$ cat config.mk
export PLATFORM = asap7
export DESIGN_NAME = mc_seq
export DESIGN_NICKNAME = d
export VERILOG_FILES = /design/src/rtl/mc_pkg.sv /design/src/rtl/mc_decode.sv /design/src/rtl/mc_seq.sv
export SDC_FILE = /design/constraint.sdc
export NUM_CORES = 1
export LEC_CHECK = 0
export BUFFER_PORTS_ARGS = -buffer_cell BUFx4_ASAP7_75t_R
export CORE_ASPECT_RATIO = 0.8
export CORE_MARGIN = 2
export CORE_UTILIZATION = 35
export CORNER = TC
export CTS_CLUSTER_DIAMETER = 20
export DETAILED_ROUTE_END_ITERATION = 6
export GPL_TIMING_DRIVEN = 0
export HOLD_SLACK_MARGIN = 2.0
export PLACE_DENSITY = 0.64
export SYNTH_ARGS = -nofsm -noshare
export SYNTH_HDL_FRONTEND = slang
export SYNTH_SLANG_ARGS = --single-unit
$ cat constraint.sdc
# times in ps, capacitances in fF
create_clock -name clk -period 600 [get_ports clk]
set_input_delay 180 -clock clk [delete_from_list [all_inputs] [get_ports clk]]
set_output_delay 180 -clock clk [all_outputs]
set_load 5 [all_outputs]
$ cat src/rtl/mc_pkg.sv
// Shared definitions for the multicycle sequencer: state encoding,
// opcode constants, PC source selects and the decoded-opcode class.
package mc_pkg;

  typedef enum logic [2:0] {
    ST_RST    = 3'd0,
    ST_FETCH  = 3'd1,
    ST_DECODE = 3'd2,
    ST_EXEC   = 3'd3,
    ST_MEM    = 3'd4,
    ST_WB     = 3'd5,
    ST_HALT   = 3'd6
  } state_t;

  localparam logic [6:0] OP_R      = 7'b0110011;
  localparam logic [6:0] OP_I      = 7'b0010011;
  localparam logic [6:0] OP_LOAD   = 7'b0000011;
  localparam logic [6:0] OP_STORE  = 7'b0100011;
  localparam logic [6:0] OP_BRANCH = 7'b1100011;
  localparam logic [6:0] OP_JAL    = 7'b1101111;
  localparam logic [6:0] OP_JALR   = 7'b1100111;

  localparam logic [1:0] PC_PLUS4  = 2'b00;
  localparam logic [1:0] PC_BRANCH = 2'b01;
  localparam logic [1:0] PC_JAL    = 2'b10;
  localparam logic [1:0] PC_JALR   = 2'b11;

  localparam logic [2:0] F3_ADD_SUB = 3'b000;
  localparam logic [2:0] F3_SRL_SRA = 3'b101;
  localparam logic [6:0] F7_SUB     = 7'b0100000;

  // One-hot instruction class; all zero means the opcode is not recognised
  typedef struct packed {
    logic r_type;
    logic i_cal;
    logic load;
    logic store;
    logic branch;
    logic jal;
    logic jalr;
  } op_class_t;

  // PC source used when an instruction retires through write-back
  function automatic logic [1:0] wb_pc_sel(input op_class_t cls);
    logic [1:0] sel;
    sel = PC_PLUS4;
    if (cls.jal) begin
      sel = PC_JAL;
    end else if (cls.jalr) begin
      sel = PC_JALR;
    end
    return sel;
  endfunction

endpackage

$ cat src/rtl/mc_decode.sv
// Combinational opcode classifier: one-hot class flags plus an illegal flag.
module mc_decode
  import mc_pkg::*;
(
  input  logic [6:0] operation,
  output op_class_t  op_class,
  output logic       illegal
);

  // Map the opcode onto exactly one class flag, or flag it as illegal
  always_comb begin
    op_class = '0;
    illegal  = 1'b0;
    case (operation)
      OP_R:      op_class.r_type = 1'b1;
      OP_I:      op_class.i_cal  = 1'b1;
      OP_LOAD:   op_class.load   = 1'b1;
      OP_STORE:  op_class.store  = 1'b1;
      OP_BRANCH: op_class.branch = 1'b1;
      OP_JAL:    op_class.jal    = 1'b1;
      OP_JALR:   op_class.jalr   = 1'b1;
      default:   illegal         = 1'b1;
    endcase
  end

endmodule

$ cat src/rtl/mc_seq.sv
// Multicycle instruction sequencer: walks each instruction through
// fetch, decode, execute, memory and write-back, drives the datapath
// strobes, halts on an illegal opcode and counts retired instructions.
module mc_seq
  import mc_pkg::*;
#(
  parameter int CNT_W = 32
) (
  input  logic             clk,
  input  logic             rst_n,
  input  logic [6:0]       operation,
  input  logic [2:0]       funct3,
  input  logic [6:0]       funct7,
  input  logic             br_taken,
  input  logic             mem_ready,
  output logic             mem_req,
  output logic             mem_instr,
  output logic             mem_we,
  output logic             ir_we,
  output logic             pc_we,
  output logic [1:0]       pc_sel,
  output logic             rf_we,
  output logic             alu_sub,
  output logic             alu_sra,
  output logic             halted,
  output logic [CNT_W-1:0] instret
);

  state_t           state;
  op_class_t        op_class;
  logic             illegal;
  logic             mem_req_q;
  logic             mem_instr_q;
  logic             mem_we_q;
  logic             rf_we_q;
  logic             pc_we_q;
  logic [1:0]       pc_sel_q;
  logic             alu_sub_q;
  logic             alu_sra_q;
  logic             halted_q;
  logic [CNT_W-1:0] instret_q;
  logic             mem_done;

  mc_decode u_decode (
    .operation (operation),
    .op_class  (op_class),
    .illegal   (illegal)
  );

  assign mem_done = mem_req_q & mem_ready;

  // Advance the sequencer and register the outputs belonging to the state being entered
  always_ff @(posedge clk or negedge rst_n) begin
    if (!rst_n) begin
      state       <= ST_RST;
      mem_req_q   <= 1'b0;
      mem_instr_q <= 1'b0;
      mem_we_q    <= 1'b0;
      rf_we_q     <= 1'b0;
      pc_we_q     <= 1'b0;
      pc_sel_q    <= PC_PLUS4;
      alu_sub_q   <= 1'b0;
      alu_sra_q   <= 1'b0;
      halted_q    <= 1'b0;
    end else begin
      rf_we_q   <= 1'b0;
      pc_we_q   <= 1'b0;
      pc_sel_q  <= PC_PLUS4;
      alu_sub_q <= 1'b0;
      alu_sra_q <= 1'b0;
      case (state)
        ST_RST: begin
          state       <= ST_FETCH;
          mem_req_q   <= 1'b1;
          mem_instr_q <= 1'b1;
          mem_we_q    <= 1'b0;
        end
        ST_FETCH: begin
          if (mem_ready) begin
            state       <= ST_DECODE;
            mem_req_q   <= 1'b0;
            mem_instr_q <= 1'b0;
          end
        end
        ST_DECODE: begin
          if (illegal) begin
            state    <= ST_HALT;
            halted_q <= 1'b1;
          end else begin
            state     <= ST_EXEC;
            alu_sub_q <= op_class.r_type && (funct3 == F3_ADD_SUB) && (funct7 == F7_SUB);
            alu_sra_q <= (op_class.r_type || op_class.i_cal) && (funct3 == F3_SRL_SRA) && funct7[5];
            pc_we_q   <= op_class.branch;
          end
        end
        ST_EXEC: begin
          if (op_class.branch) begin
            state       <= ST_FETCH;
            mem_req_q   <= 1'b1;
            mem_instr_q <= 1'b1;
          end else if (op_class.load || op_class.store) begin
            state       <= ST_MEM;
            mem_req_q   <= 1'b1;
            mem_instr_q <= 1'b0;
            mem_we_q    <= op_class.store;
          end else begin
            state    <= ST_WB;
            rf_we_q  <= 1'b1;
            pc_we_q  <= 1'b1;
            pc_sel_q <= wb_pc_sel(op_class);
          end
        end
        ST_MEM: begin
          if (mem_ready) begin
            mem_we_q <= 1'b0;
            if (op_class.store) begin
              state       <= ST_FETCH;
              mem_req_q   <= 1'b1;
              mem_instr_q <= 1'b1;
            end else begin
              state     <= ST_WB;
              mem_req_q <= 1'b0;
              rf_we_q   <= 1'b1;
              pc_we_q   <= 1'b1;
              pc_sel_q  <= PC_PLUS4;
            end
          end
        end
        ST_WB: begin
          state       <= ST_FETCH;
          mem_req_q   <= 1'b1;
          mem_instr_q <= 1'b1;
        end
        ST_HALT: begin
          state <= ST_HALT;
        end
        default: begin
          state <= ST_RST;
        end
      endcase
    end
  end

  // Strobes that must react to memory completion or the branch result within the same cycle
  always_comb begin
    ir_we  = mem_done & mem_instr_q;
    pc_we  = pc_we_q | (mem_done & mem_we_q);
    pc_sel = pc_sel_q;
    if ((state == ST_EXEC) && op_class.branch) begin
      pc_sel = br_taken ? PC_BRANCH : PC_PLUS4;
    end
  end

  // Count every cycle in which the PC is updated, wrapping naturally
  always_ff @(posedge clk or negedge rst_n) begin
    if (!rst_n) begin
      instret_q <= '0;
    end else if (pc_we) begin
      instret_q <= instret_q + CNT_W'(1);
    end
  end

  assign mem_req   = mem_req_q;
  assign mem_instr = mem_instr_q;
  assign mem_we    = mem_we_q;
  assign rf_we     = rf_we_q;
  assign alu_sub   = alu_sub_q;
  assign alu_sra   = alu_sra_q;
  assign halted    = halted_q;
  assign instret   = instret_q;

endmodule

==> out/metrics.cfg, run 1 <==
[outcome]
outcome = complete, no violations

[clocking]
cts.clk_slew.worst_paths_ps = 27
cts_root_buf = BUFx4
h-tree-depth = 2
cts_tree = done
cts_resized = 0
post-cts-setup-buffers = 0
insertion_delay_ps = 58
cts_buffers = 5
clock_path_buffers = 2
cts_sinks = 45
postCtsHoldBufs = 0

[setup_path]
rr_worst_depth = 5
crit_arrival_ps = 371
worst_setup_path_start_kind = primary input
crit_fanout = 6
criticalPathCategory = primary input to output port
critical_path.endpoint_type = output port
required_ps = 420

[timing]
maxSlewHeadroom = 0.656
worst_slew_pin_slew_ps = 110
max_freq_mhz = 1820
hold_violations = 0
period_minus_slack_ps = 551
maxSlewViolCount = 0
skew_ps = 4.10
setup_viol_count_final = 0
tns_ps = 0
rsz0062_at_grt = false
fin_crit_sh = 0.918

[hold_path]
hp-class = flip-flop to flip-flop
hold_depth = 1

[logic_synthesis]
synth_cells = 250
yosys_warnings = 1
synth_cell_types = 30
syn-cell-area_um2 = 35.5
syn_area_per_cell_um2 = 0.142
synth-seq-cells = 45
ys_seq_area_frac = 0.481

[drt]
wl_um = 727
drt_iter0_markers = 70
wl_per_cell_um = 1.69
antenna_left = 0
vias = 2481
drt-pass1-iter-count = 3
drc_errors = 0
vias_per_cell = 5.78

[job]
cap_violations = 0

[layout]
areaGrowthSynthToFinish_pct = 31.0
drive_gt1_frac = 0.334
fin_nets = 385
finalNonFillerCells = 429
final_common_cell = BUFx4
final_cell_mix = BUFx4, INVx1, DFFASRHQNx1, TIEHIx1
antenna_cells = 0

[global_route]
grt_pass1_wl_mm = 1.16
grt_max_degree = 46
grt_pass1_vias = 2408
gr-usage-all-layers = 0.0452
grt.overflow.total = 0

[floorplanning]
pin_count = 64
die_w_um = 15.3
die_area_um2 = 198
core_um2 = 96.6
num_rows = 32
die_h_um = 13.0
initial_core_util = 0.367

[placement]
gp_congestion = 0.524
dpl.cell_count = 421
port-buffer-count = 63
dp_hpwl_um = 594

[power_and_ir_drop]
p_leak_nw = 37.8
p_per_area_nw_per_um2 = 6520
ir_drop_uv = 3390

synthesized netlist by cell type, drive strengths merged:
cell       count  area, µm²
AND2          12       1.05
AND3           7      0.612
AND4           1      0.102
AND5           3      0.350
AO21           8      0.700
AO221          1      0.146
AO32           3      0.350
AOI21          5      0.583
AOI221         1      0.204
BUF            5      0.437
DFFASRHQN     45       17.1
INV           57       2.49
NAND2          8      0.700
NOR2           8      0.700
NOR3           1      0.160
OA21           9      0.919
OA22           1      0.146
OA31           1      0.219
OAI21          8      0.933
OAI22          1      0.146
OR2            5      0.437
OR3           18       1.57
OR4           19       1.95
OR5            3      0.365
TIEHI          1     0.0437
XNOR2         19       3.09
stage by stage:
step / area, µm² / util / setup WS [ps] / power [W] / hold slack, ps
after floorplan: 37.4 / - / 104 / 0.000219 / 59.0
after global placement: 45.7 / 0.473 / 50.3 / 0.000257 / 62.0
after detailed placement: 45.7 / 0.473 / 48.8 / 0.000258 / 62.6
after CTS: 46.5 / 0.481 / 48.7 / 0.000306 / 61.5
after global routing: 46.5 / 0.481 / 42.7 / 0.000316 / 63.2
final: 46.5 / 0.481 / 49.4 / 0.000303 / 61.5
critical path: stages:
cell and delay, ps:
BUFx4 27, INVx1 21, AND5x1 56, NAND2x1 20, NAND2x1 14, OA21x2 23, BUFx4 28
cells by family after synthesis:
logic type | Yosys count | synth area share
XOR/XNOR | 19 | 0.0871
buffers and inverters | 62 | 0.0826
other | 1 | 0.00123
AND/OR/NAND/NOR | 85 | 0.226
flip-flops | 45 | 0.481
AO/OA/AOI/OAI | 38 | 0.122
metal layers:
layer  up-vias  wire [µm]  track usage
M1         999          -            -
M2        1339        293       0.0968
M3         112        325       0.0834
M4          31         85       0.0314
M5           0         23       0.0103
M6           0          0            0
M7           -          0            0
final timing paths:
kind / from / to / slack (ps)
max in group asynchronous: rst_n / mem_we / 431
worst min register to register: instret[29] / instret[29] / 62
worst min-delay path: instret[29] / instret[29] / 62
min in group asynchronous: rst_n / instret[25] / 137
worst max register to register: instret[16] / instret[31] / 284
worst max-delay path: operation[4] / pc_sel[0] / 49
where the power goes:
part | switching [W] | internal, W | leakage, nW
clock network | 0.0000301 | 0.0000185 | 0.870
logic | 0.0000802 | 0.0000711 | 29.3
registers | 0.0000115 | 0.0000915 | 7.61
registers in the layout (all words and copies together) (netlist names):
name       flops
instret       32
state          3
pc_sel_q       2
alu_sra        1
alu_sub        1
halted         1
mem_instr      1
mem_req        1
mem_we         1
pc_we_q        1
rf_we          1
cell type report:
class                           count  area [µm²]
Fill cell                         524        50.1
Sequential cell                    45        17.1
Multi-Input combinational cell    142        15.4
Timing Repair Buffer               63        6.43
Inverter                           57        2.49
Tie cell                           45        1.97
Tap cell                           64        1.87
Clock buffer                        6       0.583
Buffer                              5       0.437
Clock inverter                      2       0.175
Power figures use the tool's default switching activity.
==> run 2, diff against run 1 <==
- ABC_AREA: not set -> 1
- PLACE_DENSITY: 0.64 -> 0.63
==> run 2 against run 1 <==
Global-route usage rose by 0.45 points; non-clock buffer count fell by 2; core utilization fell by 2.6 points.
==> out/metrics.cfg, run 2 <==
[outcome]
outcome = complete, no violations

[timing]
period_minus_slack_ps = 541
holdWs_ps = 55.6
fin_ws_ps = 59.0
setup_viol_count_final = 0
fin_crit_sh = 0.902
max_freq_mhz = 1850
tns_ps = 0
skew_ps = 3.86
maxSlewHeadroom = 0.637
rsz0062_at_grt = false
worst_slew_pin_slew_ps = 116
maxSlewViolCount = 0
hold_violations = 0

[drt]
drc_errors = 0
vias = 2929
drt_iter0_markers = 61
wl_per_cell_um = 1.77
vias_per_cell = 5.80
wl_um = 894
wl_m2_um = 370
routed-wl-m3_um = 394
highest_layer = M5
drt-pass1-iter-count = 3
antenna_left = 0
dr_wl_m4_um = 104

[setup_path]
worst_setup_path_start_kind = primary input
required_ps = 420
max_stage_delay_ps = 31
crit_fanout = 5
crit_arrival_ps = 361
critical_path.endpoint_type = output port
crit_start = operation[0]
cp_cell_sequence = BUFx4 > AND2x2 > NAND2x2 > NOR2x2 > AND2x2 > NOR2x1 > AO21x1 > BUFx4
slowest_stage = BUFx4
r2r_start = instret[4]
criticalPathCategory = primary input to output port

[clocking]
cts.clk_slew.worst_paths_ps = 27
cts_buffers = 5
post-cts-setup-buffers = 0
postCtsHoldBufs = 0
insertion_delay_ps = 59
clock_path_buffers = 2
cts_root_buf = BUFx4
cts_resized = 0
cts_tree = done
h-tree-depth = 2
cts_sinks = 45

[global_route]
grt_pass1_vias = 2829
gr-usage-all-layers = 0.0497
grt.overflow.total = 0
grt_pass1_wl_mm = 1.47
grt_max_degree = 46

[logic_synthesis]
synth-async-reset-ratio = 1.00
synth.most_common_cell = NOR2x1
synth_top_area_share = 0.397
ys_seq_area_frac = 0.397
syn_area_per_cell_um2 = 0.135
yosys_warnings = 1
synth_cell_types = 28
synthTopCellsByCount = NOR2x1, INVx1, DFFASRHQNx1
synthFlopType = DFFASRHQNx1
synth_area_leader_cell = DFFASRHQNx1
synth-seq-cells = 45
synth_cells = 318
syn-cell-area_um2 = 43.0
synth_area_leaders = DFFASRHQNx1, NOR2x1, AOI21x1, NAND2x1, XOR2x2

[power_and_ir_drop]
ir_drop_uv = 1750
seqPwrFrac = 0.305
clockPowerShare = 0.183
switchingPower_w = 0.000146
p_sw_frac = 0.445
p_leak_nw = 44.0
pwr-share-comb = 0.512
p_per_area_nw_per_um2 = 6010
internal_power_w = 0.000181

[layout]
antenna_cells = 0
final_common_cell = BUFx4
fin_nets = 453
areaGrowthSynthToFinish_pct = 26.6
final_cell_mix = BUFx4, NOR2x1, INVx1
largest_reg_flops = 32
drive_gt1_frac = 0.303

[hold_path]
hp-start = halted
hp-class = flip-flop to flip-flop

[floorplanning]
die_area_um2 = 228
initial_core_util = 0.359
die_w_um = 16.4
core_um2 = 120
num_rows = 36
die_h_um = 13.9
pin_count = 64

[placement]
dp_hpwl_um = 738
pre_cts_slack_ps = 60.6
port-buffer-count = 63
gp_congestion = 0.532

[job]
cap_violations = 0

[run 2: final timing paths]
| kind | cells past startpoint | slack, ps | endpoint |
|---|---|---|---|
| max in group asynchronous | 1 | 429 | instret[12] |
| min reg2reg | 1 | 56 | halted |
| max reg2reg | 7 | 335 | instret[26] |
| min in group asynchronous | 1 | 136 | instret[28] |
| min | 1 | 56 | halted |
| max | 8 | 59 | pc_sel[0] |
[run 2: per-stage QoR]
stage	std cells	power [W]	instance area, µm²	util
2_1_floorplan	362	0.000233	44.9	-
4_1_cts	505	0.000331	54.4	0.455
3_5_place_dp	497	0.000271	53.4	0.446
3_3_place_gp	497	0.000270	53.4	0.446
5_1_grt	505	0.000340	54.4	0.455
6_report	505	0.000327	54.4	0.455
[run 2: cells by family (layout without fill, tap and decap cells)]
family / count (synthesis) / in the layout / share of synthesized area
AND/OR/NAND/NOR: 151 / 151 / 0.355
buffers and inverters: 60 / 131 / 0.0737
AO/OA/AOI/OAI: 46 / 46 / 0.117
flip-flops: 45 / 45 / 0.397
XOR/XNOR: 15 / 15 / 0.0563
other: 1 / 45 / 0.00102
[run 2: per-layer routing]
metal | GRT usage | vias to the layer above
M4 | 0.0316 | 32
M3 | 0.0906 | 138
M2 | 0.110 | 1593
M1 | - | 1166
M5 | 0.0132 | 0
M7 | 0 | -
M6 | 0 | 0
[run 2: final cells by class]
cell class                      count  area, µm²
Buffer                              3      0.437
Inverter                           57       2.73
Multi-Input combinational cell    212       22.7
Sequential cell                    45       17.1
Clock buffer                        7      0.889
Tie cell                           45       1.97
Fill cell                         648       65.3
Timing Repair Buffer               63       6.43
Clock inverter                      1      0.102
Tap cell                           72       2.10
[run 2: power groups by stage]
stage / sequential (W) / combinational [W] / clock [W]
after floorplan: 0.000100 / 0.000132 / 0
after global placement: 0.000102 / 0.000168 / 0
after detailed placement: 0.000102 / 0.000169 / 0
after CTS: 0.0000999 / 0.000169 / 0.0000615
after global routing: 0.000101 / 0.000175 / 0.0000640
final: 0.0000997 / 0.000167 / 0.0000599
[run 2: critical path, delay by kind of cell]
kind                   cells  cell delay [ps]
buffers and inverters      2               51
AND/OR/NAND/NOR            5              104
AO/OA/AOI/OAI              1               23
==> run 3, diff against run 2 <==
- CORE_ASPECT_RATIO: 0.8 -> not set
- PLACE_DENSITY: 0.63 -> not set
==> run 3 against run 2 <==
Routed wire length down 1.2%; core utilization up 0.28 points; critical path depth unchanged; setup slack worse by 0.99 ps; first-iteration DRC count down 6.6%; global-route usage down 0.28 points.
==> out/metrics.cfg, run 3 (synthesized netlist as in run 2, its figures left out) <==
[layout]
fin_nets = 453
fin_util = 0.457
largest_reg_flops = 32
final_cell_mix = BUFx4, NOR2x1, INVx1
finalNonFillerCells = 512
areaGrowthSynthToFinish_pct = 26.7
antenna_cells = 0
regArea_um2 = 17.1
fillers = 653
drive_gt1_frac = 0.301
multi_input_area_um2 = 22.7
final_common_cell = BUFx4
postLayoutCellArea_um2 = 54.4

[drt]
drt_iter0_markers = 57
drc_errors = 0
vias = 2928
wl_um = 883
vias_per_cell = 5.72
antenna_left = 0
wl_per_cell_um = 1.72
drt-pass1-iter-count = 2

[floorplanning]
core_um2 = 119
die_h_um = 15.1
pin_count = 64
die_w_um = 15.1
initial_core_util = 0.361
die_area_um2 = 227
num_rows = 40

[setup_path]
crit_fanout = 5
max_stage_delay_ps = 30
r2r_start = state[2]
crit_arrival_ps = 362
slowest_stage = BUFx4
crit_start = operation[0]
required_ps = 420
criticalPathCategory = primary input to output port
worst_setup_path_start_kind = primary input
critical_path.endpoint_type = output port
cp_cell_sequence = BUFx4 > AND2x2 > NAND2x2 > NOR2x2 > AND2x2 > NOR2x1 > AO21x1 > BUFx4

[power_and_ir_drop]
ir_drop_uv = 2030
switchingPower_w = 0.000142
internal_power_w = 0.000174
p_leak_nw = 43.7
p_per_area_nw_per_um2 = 5820
clockPowerShare = 0.158
seqPwrFrac = 0.315
pwr-share-comb = 0.527
p_sw_frac = 0.450

[hold_path]
hp-start = halted
hp-class = flip-flop to flip-flop

[global_route]
grt.overflow.total = 0
grt_pass1_wl_mm = 1.42
grt_max_degree = 46
grt_pass1_vias = 2847
gr-usage-all-layers = 0.0469

[clocking]
insertion_delay_ps = 58
postCtsHoldBufs = 0
cts_buffers = 5
h-tree-depth = 2
cts_root_buf = BUFx4
cts_sinks = 45
cts_resized = 0
cts_tree = done
post-cts-setup-buffers = 0
cts.clk_slew.worst_paths_ps = 25
clock_path_buffers = 2

[placement]
dpl.cell_count = 505
dp_hpwl_um = 744
placed_cell_area_um2 = 53.6
gp_congestion = 0.523
pre_cts_slack_ps = 60.2
port-buffer-count = 63

[job]
cap_violations = 0

[timing]
skew_ps = 4.36
hold_violations = 0
setup_viol_count_final = 0
fin_ws_ps = 58.0
tns_ps = 0
worst_slew_pin_slew_ps = 116
maxSlewHeadroom = 0.637
maxSlewViolCount = 0
fin_crit_sh = 0.903
period_minus_slack_ps = 542
rsz0062_at_grt = false
max_freq_mhz = 1840

[outcome]
outcome = complete, no violations

## run 3: cell count changes in the layout (fill, tap and decap cells not counted), sizes merged
cell and delta:
BUF -1
## run 3: area by class of cell
| type | instances | share of cell area |
|---|---|---|
| Timing Repair Buffer | 63 | 0.118 |
| Buffer | 3 | 0.00804 |
| Sequential cell | 45 | 0.314 |
| Tap cell | 80 | 0.0429 |
| Inverter | 57 | 0.0501 |
| Tie cell | 45 | 0.0362 |
| Clock inverter | 1 | 0.00161 |
| Multi-Input combinational cell | 212 | 0.417 |
| Clock buffer | 6 | 0.0126 |
## run 3: worst max-delay path: cells and delay by family
kind | cells | cell delay, ps
buffers and inverters | 2 | 51
and+or+nand+nor | 5 | 106
AOI/OAI and AO/OA | 1 | 23
## run 3: power groups by stage
| stage | clock network, W | logic [W] | registers (W) |
|---|---|---|---|
| 2_1_floorplan | 0 | 0.000132 | 0.000100 |
| 3_3_place_gp | 0 | 0.000168 | 0.000102 |
| 3_5_place_dp | 0 | 0.000169 | 0.000102 |
| 4_1_cts | 0.0000519 | 0.000169 | 0.0000999 |
| 5_1_grt | 0.0000546 | 0.000175 | 0.000101 |
| 6_report | 0.0000499 | 0.000167 | 0.0000996 |
## run 3: per-layer routing
layer | vias to the layer above | GRT usage | routed length, µm
M1 | 1165 | - | -
M2 | 1603 | 0.0955 | 334
M3 | 132 | 0.0982 | 444
M4 | 28 | 0.0245 | 84
M5 | 0 | 0.00952 | 20
M6 | 0 | 0 | 0
M7 | - | 0 | 0
## run 3: metrics by stage
step	hold slack, ps	total power [W]
after CTS	55.6	0.000321
final	54.5	0.000317
after detailed placement	55.4	0.000271
after global placement	56.1	0.000270
after global routing	57.3	0.000331
after floorplan	53.9	0.000233
## run 3: path summary, 6_finish.rpt
path / endpoint / slack [ps] / cells after the start
max: pc_sel[0] / 58 / 8
min reg2reg: halted / 55 / 1
max in group asynchronous: instret[0] / 426 / 1
max reg2reg: mem_instr / 337 / 8
min: halted / 55 / 1
min in group asynchronous: instret[29] / 138 / 1
